--- src/rtl/bsg_down_out_seq.sv ---
// bsg_down_out_seq
// Core-side sequencer for the downstream output path of the off-chip link.
// Drains 8-bit beats from the receive FIFO and packs four of them into a
// 32-bit word, {core_data1, core_data0}, which it presents to the core with
// a valid/ready handshake. For every TOKEN_BATCH beats consumed it sends one
// flow-control token back to the I/O side.
module bsg_down_out_seq #(
    parameter int PTR_WIDTH   = 7,
    parameter int TOKEN_BATCH = 8,
    parameter int WCNT_WIDTH  = 16
) (
    input  logic                  clk,
    input  logic                  rst,            // asynchronous, active-low
    input  logic                  en,
    input  logic                  flush,
    input  logic                  fifo_valid_i,
    input  logic [7:0]            fifo_data_i,
    output logic                  fifo_yumi_o,
    input  logic                  core_ready,
    output logic                  core_valid_out,
    output logic [31:0]           core_data_out,
    output logic [15:0]           core_data0,
    output logic [15:0]           core_data1,
    output logic                  io_token_out,
    output logic [PTR_WIDTH-1:0]  rptr,
    output logic [WCNT_WIDTH-1:0] word_cnt
);

    localparam logic [0:0] COLLECT = 1'b0;
    localparam logic [0:0] PRESENT = 1'b1;

    // The token counter only has to count 0..TOKEN_BATCH-1.
    localparam int TOK_W = ($clog2(TOKEN_BATCH) > 0) ? $clog2(TOKEN_BATCH) : 1;
    localparam logic [TOK_W-1:0] TOK_LAST = TOK_W'(TOKEN_BATCH - 1);

    logic [0:0]            state_reg, state_next;
    logic [1:0]            byte_cnt_reg, byte_cnt_next;
    logic [TOK_W-1:0]      tok_cnt_reg, tok_cnt_next;
    logic                  valid_reg, valid_next;
    logic [31:0]           data_out_reg, data_out_next;
    logic                  token_reg, token_next;
    logic [PTR_WIDTH-1:0]  rptr_reg, rptr_next;
    logic [WCNT_WIDTH-1:0] word_cnt_reg, word_cnt_next;

    logic                  yumi;
    logic                  handshake;
    logic [31:0]           lanes;        // {core_data1, core_data0} as currently assembled

    // A beat is taken only while collecting. Flush blocks the read so that no
    // beat is lost in the cycle the partial word is discarded.
    assign yumi      = (state_reg == COLLECT) & en & fifo_valid_i & ~flush;
    assign handshake = valid_reg & core_ready;

    // One register per byte lane. Lane gi captures the beat consumed while
    // byte_cnt == gi. Lanes are not cleared by flush; they keep their value
    // until the next word overwrites them.
    generate
        for (genvar gi = 0; gi < 4; gi++) begin : g_lane
            logic [7:0] lane_reg;

            // Capture the incoming beat into this lane when its slot comes up
            always_ff @(posedge clk or negedge rst) begin
                if (!rst) begin
                    lane_reg <= 8'h00;
                end else if (yumi && (byte_cnt_reg == 2'(gi))) begin
                    lane_reg <= fifo_data_i;
                end
            end

            assign lanes[gi*8 +: 8] = lane_reg;
        end
    endgenerate

    // Next-state logic for the collect/present sequencer and the word counter
    always_comb begin
        state_next    = state_reg;
        byte_cnt_next = byte_cnt_reg;
        valid_next    = valid_reg;
        data_out_next = data_out_reg;
        word_cnt_next = word_cnt_reg;

        if (flush) begin
            // Drop whatever is partial or held. A coincident handshake is
            // not counted as a delivered word.
            state_next    = COLLECT;
            byte_cnt_next = 2'd0;
            valid_next    = 1'b0;
        end else begin
            case (state_reg)
                COLLECT: begin
                    if (yumi) begin
                        if (byte_cnt_reg == 2'd3) begin
                            // The fourth beat goes straight into the output
                            // word so it is valid on the very next cycle.
                            state_next    = PRESENT;
                            byte_cnt_next = 2'd0;
                            valid_next    = 1'b1;
                            data_out_next = {fifo_data_i, lanes[23:0]};
                        end else begin
                            byte_cnt_next = byte_cnt_reg + 2'd1;
                        end
                    end
                end
                PRESENT: begin
                    // The word is held regardless of en until the core takes it
                    if (handshake) begin
                        state_next    = COLLECT;
                        byte_cnt_next = 2'd0;
                        valid_next    = 1'b0;
                        word_cnt_next = word_cnt_reg + WCNT_WIDTH'(1);
                    end
                end
                default: begin
                    state_next    = COLLECT;
                    byte_cnt_next = 2'd0;
                    valid_next    = 1'b0;
                end
            endcase
        end
    end

    // Read pointer and token batching follow consumed beats only; flush does
    // not touch them because the beats really were taken from the FIFO.
    always_comb begin
        rptr_next    = rptr_reg;
        tok_cnt_next = tok_cnt_reg;
        token_next   = 1'b0;
        if (yumi) begin
            rptr_next = rptr_reg + PTR_WIDTH'(1);
            if (tok_cnt_reg == TOK_LAST) begin
                tok_cnt_next = '0;
                token_next   = 1'b1;
            end else begin
                tok_cnt_next = tok_cnt_reg + TOK_W'(1);
            end
        end
    end

    // State register bank with asynchronous active-low clear
    always_ff @(posedge clk or negedge rst) begin
        if (!rst) begin
            state_reg    <= COLLECT;
            byte_cnt_reg <= 2'd0;
            tok_cnt_reg  <= '0;
            valid_reg    <= 1'b0;
            data_out_reg <= 32'h0;
            token_reg    <= 1'b0;
            rptr_reg     <= '0;
            word_cnt_reg <= '0;
        end else begin
            state_reg    <= state_next;
            byte_cnt_reg <= byte_cnt_next;
            tok_cnt_reg  <= tok_cnt_next;
            valid_reg    <= valid_next;
            data_out_reg <= data_out_next;
            token_reg    <= token_next;
            rptr_reg     <= rptr_next;
            word_cnt_reg <= word_cnt_next;
        end
    end

    assign fifo_yumi_o    = yumi;
    assign core_valid_out = valid_reg;
    assign core_data_out  = data_out_reg;
    assign core_data0     = lanes[15:0];
    assign core_data1     = lanes[31:16];
    assign io_token_out   = token_reg;
    assign rptr           = rptr_reg;
    assign word_cnt       = word_cnt_reg;

endmodule

--- config.mk ---
export PLATFORM = ihp-sg13g2
export DESIGN_NAME = bsg_down_out_seq
export DESIGN_NICKNAME = d
export VERILOG_FILES = /design/src/rtl/bsg_down_out_seq.sv
export SDC_FILE = /design/constraint.sdc
export NUM_CORES = 1
export LEC_CHECK = 0
export BUFFER_PORTS_ARGS = -buffer_cell sg13g2_buf_4
export CORE_MARGIN = 35
export CORE_UTILIZATION = 55
export DETAILED_ROUTE_END_ITERATION = 12
export PLACE_DENSITY = 0.91
export SETUP_SLACK_MARGIN = 0.05
export SYNTH_ARGS = -nofsm -noshare
export SYNTH_HDL_FRONTEND = slang
export SYNTH_SLANG_ARGS = --single-unit
--- constraint.sdc ---
create_clock -name clk -period 3.7 [get_ports clk]
set_clock_uncertainty 0.2 [all_clocks]
set_input_delay 0.74 -clock clk [delete_from_list [all_inputs] [get_ports clk]]
set_output_delay 0.74 -clock clk [all_outputs]
set_load 0.01 [all_outputs]
==> results of run 1 <==
## final timing paths
| kind | endpoint | slack [ps] | depth (start not counted) |
|---|---|---|---|
| setup reg to reg | word_cnt[14]$_DFFE_PN0P_ | 1850 | 5 |
| setup / recovery | fifo_yumi_o | 1380 | 5 |
| min in group asynchronous | g_lane[1].lane_reg[1]$_DFFE_PN0P_ | 400 | 1 |
| max in group asynchronous | g_lane[2].lane_reg[6]$_DFFE_PN0P_ | 2110 | 4 |
| hold reg to reg | io_token_out$_DFF_PN0_ | 80 | 2 |
| hold / removal | io_token_out$_DFF_PN0_ | 80 | 2 |
## worst reg2reg max path: cells and delay by family, from the launching register on
| kind | cells | stage delay (ps) |
|---|---|---|
| xor gates and xnor gates | 1 | 130 |
| and+or+nand+nor | 3 | 910 |
| buffers and inverters | 1 | 230 |
| DFF | 1 | 260 |
## cells by family after synthesis
family	Yosys count	share of synthesized area (%)
compound gates	5	0.765
xor+xnor	28	6.36
buf+inv	20	3.09
flops	87	66.7
mux	56	15.9
simple gates	49	7.21
## final cells by class
| class | count | area (um2) |
|---|---|---|
| inverter | 4 | 21.8 |
| fill | 417 | 2680 |
| clock inverter | 9 | 49.0 |
| sequential | 87 | 4260 |
| multi-input combinational | 138 | 1930 |
| clock buffer | 17 | 392 |
| timing repair buffer | 123 | 1640 |
## power groups by stage
stage | sequential (mW) | clock, mW | combinational (mW)
after floorplan | 1.49 | 0 | 0.0614
after global placement | 1.49 | 0 | 0.230
after detailed placement | 1.49 | 0 | 0.235
after CTS | 1.48 | 0.576 | 0.237
after global routing | 1.49 | 0.611 | 0.251
final | 1.48 | 0.567 | 0.228
## per-layer routing
metal   up-vias  part of all wire (%)  global-route usage, %
Metal1     1175                     -                      -
Metal2     1022                    50                   13.6
Metal3       10                    50                   10.2
Metal4        0                  0.23                      0
Metal5        -                     0                      0
## cell usage in the layout (no fill, tap or decap)
| cell type | Yosys | final |
|---|---|---|
| nor3_2 | 1 | 1 |
| nor3_1 | 1 | 1 |
| inv_1 | 4 | 13 |
| a21oi_1 | 1 | 1 |
| nand3b_1 | 2 | 2 |
| and3_1 | 1 | 1 |
| nor4_1 | 3 | 3 |
| and2_1 | 4 | 4 |
| nor2b_1 | 1 | 1 |
| mux2_1 | 56 | 56 |
| nand2_1 | 10 | 10 |
| buf_1 | 10 | 20 |
| a22oi_1 | 2 | 2 |
| o21ai_1 | 2 | 2 |
| nand2_2 | 1 | 1 |
| xor2_1 | 7 | 7 |
| buf_4 | 1 | 104 |
| buf_8 | 3 | 16 |
| dfrbpq_1 | 87 | 87 |
| xnor2_1 | 21 | 21 |
| nor2_1 | 6 | 6 |
| nand2b_1 | 2 | 2 |
| and4_1 | 2 | 2 |
| nand3_1 | 10 | 10 |
| nand4_1 | 5 | 5 |
==> results.md, run 1 <==
* Status: finished with violations
* Violated checks: max-fanout violations
* Worst path slowest cell: buf_1
* Gpl congestion at 0.576
* Worst-margin pin slew at 574 ps
* Top post-synthesis cells by count: dfrbpq_1 (87), mux2_1 (56), xnor2_1 (21)
* CTS sink count at 87
* CP Max Fanout at 8
* Metal2 wire length at 6830 um
* Power Total at 2.27 mW
* Placed Area at 7860 um2
* Crit end category: output pin
* Hold_buf cts at 0
* Average wire per standard cell at 36.1 um
* Final HPWL DP at around 11000 um
* Initial antenna violation count at 0
* Setup WS pre-CTS at 1280 ps
* Area growth, synth to finish at 29.8%
* Final Hold Viols at 0
* Synth cell types at 26
* Fin crit period at roughly 2300 ps
* CTS resizes at 0
* Comb pwr share at 10.1%
* Cell Rows at 27
* Switching part of the total at 17.0%
* CTS Buf Count at 17
* H-tree Lvls at 4
* Net count, final at 385
* Port-buffer cells at 103
* Post-synthesis net count at 259
* N_diodes at 0
* Vias in the first global route at 2361
* Most used DFF post-synth: dfrbpq_1
* Setup Crit Path Kind: in2out
* Max_cap viols at 0
* Slew headroom at 77.1%
* Slowest stage delay, CP at 200 ps
* Die Footprint at 31600 um2
* Hold_sp: tok_cnt_reg[2]$_DFFE_PN0P_
* Bufs and invs on worst path at 3
* Max-slew violation count at 0
* Die Y at 178 um
* DRT iter0 DRCs at between 100 and 150
* Clk root buf: buf_4
* Largest register FFs at 32
* Area leader, netlist: dfrbpq_1
* Critical path's top delay family: buffers and inverters
* Clock buffer depth at 2
* Share of layout cells above drive strength 1 at 32.3%
* Setup Fix Bufs, Post-CTS at 0
* Core area at 11000 um2
* Worst setup path start: en
* Clock latency at the later pin of the worst-skew pair at around 340 ps
* Synth area leaders: dfrbpq_1 (67%), mux2_1 (16%), xnor2_1 (4.8%), xor2_1 (1.6%), nand3_1 (1.4%)
* Fin cells at 378
* Peak VDD IR at 2.86 mV
* #FFs+latches synth at 87
* Aggregate global routing overflow at 0
* Critical path arrival at 1380 ps
* Reg2Reg Launch Point: state_reg$_DFF_PN0_
* Worst min-delay path class: reg2reg
* Wirelength, routed at 13600 um
* Initial Util at 58.3%
* Most common cell in the netlist: dfrbpq_1
* Setup WS post-layout at between 1000 and 1500 ps
* Metal3 WL post-DR at 6790 um
* P_sw at 0.386 mW
* Avg Vias per Cell at 5.84
* Most used cell, CP: buf_4
* Final setup TNS at 0 ps
* Max-fanout violation count at 1
* Leak at about 240 nW
* Die Width at between 150 and 200 um
* Drt pass-1 iters at 4
* Register share of total power at between 60% and 70%
* Share of the synthesized area in the top cell type at 66.7%
* Synth warn at 1
* I/O Pins at roughly 100
* Syn Area/Cell at 26.1 um2
* Tot GR Track Use at 5.87%
* Clk slew on worst S/H paths at roughly 30 ps
* Final setup violating endpoints at 0
* Final instance area at around 8300 um2
* Internal Power at 1.89 mW
* Global-route wire length before repair at 19700 um
* Max Fclk at 431 MHz
* Period utilisation layout at 62.7%
* CTS tree: built
* CP Launch Type: primary input
* Mapped cell area at 6390 um2
* Total number of vias at 2207
* Syn Inst Count at 245
* Largest net degree at the start of global routing at 17
* Placed insts at 352
* Power per cell area at 274 nW/um2
* Register area share after synthesis at 66.7%
* Clk pwr share at 25.0%
* Hold slack final at between 70 and 80 ps
* Worst Path Required at 2760 ps
* DRC viols at 0
* Fin util at about three quarters
* Antenna-violating nets left at 0
* Unrepaired setup endpoints after global routing: false
* Metal4 routed WL at 32 um
* Crit-path cells: buf_4, nand2_2, nor3_2, buf_1, buf_4
* Well Taps at 0
No activity file was read; power rests on OpenSTA's default activity.
==> run 2, diff against run 1 <==
Settings changed: ABC_AREA from default to 1, CORE_UTILIZATION 55 to 47, PLACE_DENSITY 0.91 to 0.83.
Clock period 3.7 ns to 2.1 ns, I/O delays scaled along.
==> run 2 against run 1 <==
Compared with the run above: the flow still finishes with violations (max-fanout violations); count of clock-buffer cells in the layout unchanged; flip-flop and latch count did not move; sequential power grew 130%; non-clock buffer count increased by 13; clock power is 76% higher; design area rose by 1.4%; combinational power grew to 6.4 times the previous value; sequential share of layout area decreased by 0.71 points; first-iteration DRC count is 36% lower; critical path type is now reg2out; critical endpoint unchanged.
==> results.md, run 2 <==
* Worst-margin pin slew at between 200 and 300 ps
* Vias in the first global route at ~2800
* Reg2Reg Launch Point: core_valid_out$_DFFE_PN0P_
* Aggregate global routing overflow at 0
* Synth area leaders: dfrbpq_1 (67%), mux2_1 (6.8%), nand2_1 (5.1%), o21ai_1 (4.8%), xnor2_1 (3.4%)
* Total number of vias at 2473
* Worst setup path start: state_reg$_DFF_PN0_
* Final setup TNS at 0 ps
* Unrepaired setup endpoints after global routing: false
* Port-buffer cells at 103
* Largest family of logic cells by synthesized area: simple AND/OR/NAND/NOR gates
* CP Launch Type: flop
* Leak at 368 nW
* #FFs+latches synth at between 80 and 90
* Metal4 GRT Util at 0%
* DRC viols at 0
* Metal2 usage at 12.4%
* Wirelength, routed at 13600 um
* Worst path slowest cell: dfrbpq_1
* Max_cap viols at 0
* Die Width at 187 um
* Global-route wire length before repair at roughly 20000 um
* Peak VDD IR at ~6.6 mV
* Worst Path Required at 1480 ps
* Syn Inst Count at a little over 300
* Commonest non-fill, non-tap cell in the layout: buf_4
* Max Fclk at 609 MHz
* Metal2 wire length at roughly 6700 um
* Register area share after synthesis at roughly two thirds
* XOR/XNOR share of the synthesized area at approximately 4.8%
* CTS Buf Count at 17
* Mapped cell area at roughly 6400 um2
* Final Hold Viols at 0
* H-tree Lvls at 4
* Largest net degree at the start of global routing at 17
* Initial antenna violation count at 0
* Final HPWL DP at between 10000 and 15000 um
* Hold_buf cts at 0
* Area growth, synth to finish at 31.5%
* Metal3 usage at 9.71%
* Net count, final at 452
* Reg2Reg Capture Point: core_data_out[5]$_DFFE_PN0P_
* Compound-gate portion of the synthesized area at 5.90%
* Critical path arrival at 1020 ps
* Fin crit period at ~1600 ps
* Area leader, netlist: dfrbpq_1
* WP depth at 4
* Status: finished with violations
* CP Max Fanout at 8
* Most used cell, CP: nor2_2
* Slew headroom at 89.9%
* Antenna-violating nets left at 0
* Slowest stage delay, CP at 200 ps
* Simple-Gate Fraction of Synth Area at between 10 and 15%
* Critical path's top delay family: simple AND/OR/NAND/NOR gates
* Synth warn at 1
* Grt peak-use layer: Metal2
* Well Taps at 0
* Commonest non-fill, non-tap cells in the layout: buf_4 (104), dfrbpq_1 (87), nand2_1 (45), inv_1 (36), o21ai_1 (34)
* Clock latency at the later pin of the worst-skew pair at between 300 and 400 ps
* Drt pass-1 iters at 4
* Cell Rows at 30
* Share of layout cells above drive strength 1 at 30.1%
* Setup Fix Bufs, Post-CTS at 0
* I/O Pins at 104
* Max-slew violation count at 0
* Post-synthesis net count at around 320
* Core area at 13200 um2
* Clk slew on worst S/H paths at 30 ps
* Metal3 WL post-DR at 6870 um
* Synth cell types at 22
* Worst min-delay path class: reg2reg
* N_diodes at 0
* Average wire per standard cell at between 30 and 40 um
* Crit-path cells: nor2_2, inv_2, nor2_2, buf_4
* Critical path capture point: fifo_yumi_o
* Bufs and invs on worst path at 2
* Post-synthesis mux area share at under 10%
* Violated checks: max-fanout violations
* Avg Vias per Cell at 5.56
* Tot GR Track Use at 5.47%
* Initial Util at around half
* Setup Crit Path Kind: reg2out
* Power per cell area at 695 nW/um2
* Metal4 routed WL at 59 um
* Crit end category: output pin
* Clk root buf: buf_4
* Share of the synthesized area in the top cell type at between 60 and 70%
* Hold slack final at 78.5 ps
* Most used DFF post-synth: dfrbpq_1
* CTS sink count at 87
* CTS resizes at 0
* Syn Area/Cell at 21.2 um2
* Worst R2R Setup Slack at 600 ps
* Die Footprint at 34800 um2
* Top post-synthesis cells by count: dfrbpq_1 (87), nand2_1 (45), o21ai_1 (34)
* CTS tree: built
* Largest register FFs at 32
* Die Y at approximately 190 um
* Clock buffer depth at 2
* Max-fanout violation count at 1
* Final setup violating endpoints at 0
* Gpl congestion at around 0.57
* Period utilisation layout at around four fifths
* Most common cell in the netlist: dfrbpq_1
* Worst Reg-to-Reg Cells at 10
* DRT iter0 DRCs at 83
run 2: worst min-delay path by stage:
stage	cells after the start	endpoint	from
final	1	tok_cnt_reg[2]$_DFFE_PN0P_	tok_cnt_reg[2]$_DFFE_PN0P_
after global routing	1	g_lane[1].lane_reg[3]$_DFFE_PN0P_	rst
after CTS	1	core_data_out[10]$_DFFE_PN0P_	rst
after detailed placement	1	tok_cnt_reg[2]$_DFFE_PN0P_	tok_cnt_reg[2]$_DFFE_PN0P_
after global placement	1	tok_cnt_reg[2]$_DFFE_PN0P_	tok_cnt_reg[2]$_DFFE_PN0P_
after floorplan	1	tok_cnt_reg[1]$_DFFE_PN0P_	tok_cnt_reg[1]$_DFFE_PN0P_
run 2: cell type report:
type | count | area (um2)
clock inverters | 9 | 49.0
flip-flops and latches | 87 | 4260
inverters | 28 | 154
fillers | 620 | 4760
repair buffers | 136 | 1730
multi-input cells | 168 | 1820
clock buffers | 17 | 392
run 2: worst register-to-register path, stage delays in order (launching register included):
cell	delay, ps
dfrbpq_1	210
nand2_1	100
nand3_1	70
inv_1	40
a21oi_1	60
inv_1	60
a21oi_2	90
nand2_2	120
buf_1	120
buf_1	160
mux2_1	160
run 2: logic make-up after synthesis:
group | after synthesis
flops | 87
simple gates | 82
buf+inv | 47
compound gates | 41
mux | 24
xor+xnor | 21
run 2: report_power, final:
part	internal [mW]	total, mW	switching, mW
registers	3.08	3.39	0.306
clock network	0.587	0.998	0.411
logic	0.868	1.46	0.596
run 2: layer usage:
layer | up-vias | part of all wire [%]
Metal1 | 1325 | -
Metal2 | 1136 | 49
Metal5 | - | 0
Metal3 | 12 | 50
Metal4 | 0 | 0.43
run 2: metrics by stage:
stage / total power, mW / instance area (um2) / util, % / worst slack [ps] / instances
global route: 6.16 / 8410 / 63.9 / 389 / 445
finish: 5.85 / 8410 / 63.9 / 457 / 445
floorplan: 3.92 / 6400 / - / 579 / 302
global placement: 4.88 / 7970 / 60.5 / 397 / 419
detailed placement: 4.94 / 7970 / 60.5 / 338 / 419
CTS: 5.95 / 8410 / 63.9 / 437 / 445
==> run 3, diff against run 2 <==
Clock period 2.1 ns to 1.5 ns, I/O delays scaled along.
==> run 3 against run 2 <==
Compared with the run above: the run still ends with max-fanout violations unresolved; critical path depth up 4; combinational power grew 48%; clock power increased by 39%; first-iteration DRC count down 37%; flip-flop and latch count unchanged; design area grew 3.5%; sequential power up 40%; count of clock-buffer cells in the layout did not move; power is 42% higher; die area did not move; highest routed layer unchanged.
==> results.md, run 3 (synthesized netlist as in run 2, its figures left out) <==
* Status: finished with violations
* Violated checks: max-fanout violations
* Drt pass-1 iters at 4
* Share of layout cells above drive strength 1 at 33.1%
* Tot GR Track Use at 5.41%
* Clock latency at the later pin of the worst-skew pair at 330 ps
* CP Max Fanout at 4
* Worst path slowest cell: dfrbpq_2
* Die Width at 187 um
* Commonest non-fill, non-tap cells in the layout: buf_4 (107), dfrbpq_1 (83), nand2_1 (43), buf_1 (41), inv_1 (36)
* Crit-path cells: nand2_2, nor2_2, nand4_1, nor3_2, nand3_1, nor3_2, nand3_1, xnor2_1
* Clock buffer depth at 2
* Commonest non-fill, non-tap cell in the layout: buf_4
* Average wire per standard cell at just under 30 um
* Vias in the first global route at approximately 2700
* Avg Vias per Cell at 5.49
* Power per cell area at 951 nW/um2
* Hold_sp: fifo_data_i[6]
* Critical path arrival at 1510 ps
* H-tree Lvls at 4
* Largest net degree at the start of global routing at 17
* Core area at between 10000 and 15000 um2
* CTS Buf Count at 17
* Initial antenna violation count at 0
* I/O Pins at 104
* Well Taps at 0
* Antenna-violating nets left at 0
* Worst Path Required at 1510 ps
* Max Fclk at 670 MHz
* Wirelength, routed at 14000 um
* Final Hold Viols at 0
* Slew headroom at 90.7%
* CP Launch Type: flop
* Final HPWL DP at 11500 um
* Max-fanout violation count at 1
* Leak at 357 nW
* N_diodes at 0
* Unrepaired setup endpoints after global routing: true
* Fillers at 598
* Fin crit period at 1490 ps
* Slowest stage delay, CP at 200 ps
* Port-buffer cells at between 100 and 150
* Net count, final at 475
* Largest register FFs at 32
* Initial Util at 48.6%
* Gpl congestion at approximately 0.57
* Worst setup path start: word_cnt[3]$_DFFE_PN0P_
* Metal2 wire length at a little under 7000 um
* Clk root buf: buf_4
* CTS sink count at 87
* Aggregate global routing overflow at 0
* Peak VDD IR at 10.2 mV
* Metal3 WL post-DR at 7030 um
* Final setup violating endpoints at 0
* Setup WS pre-CTS at 16.4 ps
* Critical path's top delay family: simple AND/OR/NAND/NOR gates
* Final setup TNS at 0 ps
* Period utilisation layout at 99.5%
* Max_cap viols at 0
* Setup WS post-layout at 7.66 ps
* Area growth, synth to finish at 36.2%
* Reg2Reg Launch Point: word_cnt[3]$_DFFE_PN0P_
* Cell Rows at 30
* DRC viols at 0
* Crit end category: flop
* Die Y at 187 um
* CTS tree: built
* Die Footprint at ~35000 um2
* Metal4 routed WL at about 120 um
* Worst min-delay path class: in2reg
* Clk slew on worst S/H paths at 30 ps
* Setup Crit Path Kind: reg2reg
* DRT iter0 DRCs at 52
* Global-route wire length before repair at 20200 um
* Bufs and invs on worst path at 0
* Max-slew violation count at 0
* Worst-margin pin slew at 232 ps
* Total number of vias at 2568
* Hold slack final at 27.2 ps
-- run 3: worst paths after layout --
path,end,slack (ps),cells after the start
worst min-delay path,g_lane[3].lane_reg[6]$_DFFE_PN0P_,30,3
min in group asynchronous,core_data_out[10]$_DFFE_PN0P_,350,2
worst max register to register,word_cnt[15]$_DFFE_PN0P_,8,8
worst max-delay path,word_cnt[15]$_DFFE_PN0P_,8,8
max in group asynchronous,g_lane[3].lane_reg[1]$_DFFE_PN0P_,350,4
worst min register to register,word_cnt[15]$_DFFE_PN0P_,70,1
-- run 3: what timing repair did --
item	CTS	global route
setup endpoints to repair	0	4
hold buffers	1	0
endpoints found under the hold margin	1	0
setup buffers	0	10
resized for setup	0	7
-- run 3: stage by stage --
| stage | util (%) | instances | instance area (um2) | power [mW] |
|---|---|---|---|---|
| finish | 66.1 | 468 | 8710 | 8.29 |
| global route | 66.1 | 468 | 8710 | 8.71 |
| CTS | 65.4 | 458 | 8620 | 8.39 |
| detailed placement | 61.9 | 431 | 8160 | 6.98 |
| global placement | 61.9 | 431 | 8160 | 6.91 |
| floorplan | - | 302 | 6400 | 5.49 |
-- run 3: power breakdown --
part / internal (mW) / switching, mW / total (mW)
sequential: 4.32 / 0.416 / 4.74
combinational: 1.29 / 0.866 / 2.16
clock: 0.821 / 0.573 / 1.39
total: 6.43 / 1.86 / 8.29
-- run 3: tightest hold or removal path: cells and delay by family --
kind	cells	cell delay (ps)
buf+inv	2	150
compound gates	1	80
-- run 3: per-layer routing --
| metal | track usage, % | vias to the layer above | part of all wire, % |
|---|---|---|---|
| Metal1 | - | 1373 | - |
| Metal2 | 12.0 | 1171 | 49 |
| Metal3 | 9.83 | 24 | 50 |
| Metal4 | 0 | 0 | 0.88 |
| Metal5 | 0 | - | 0 |
-- run 3: layout make-up --
| cell class | instances | area, um2 | share of cell area [%] |
|---|---|---|---|
| inverters | 28 | 154 | 1.77 |
| flip-flops and latches | 87 | 4270 | 49.0 |
| clock buffers | 17 | 392 | 4.50 |
| clock inverters | 9 | 49.0 | 0.562 |
| multi-input cells | 168 | 1840 | 21.1 |
| repair buffers | 159 | 2010 | 23.1 |
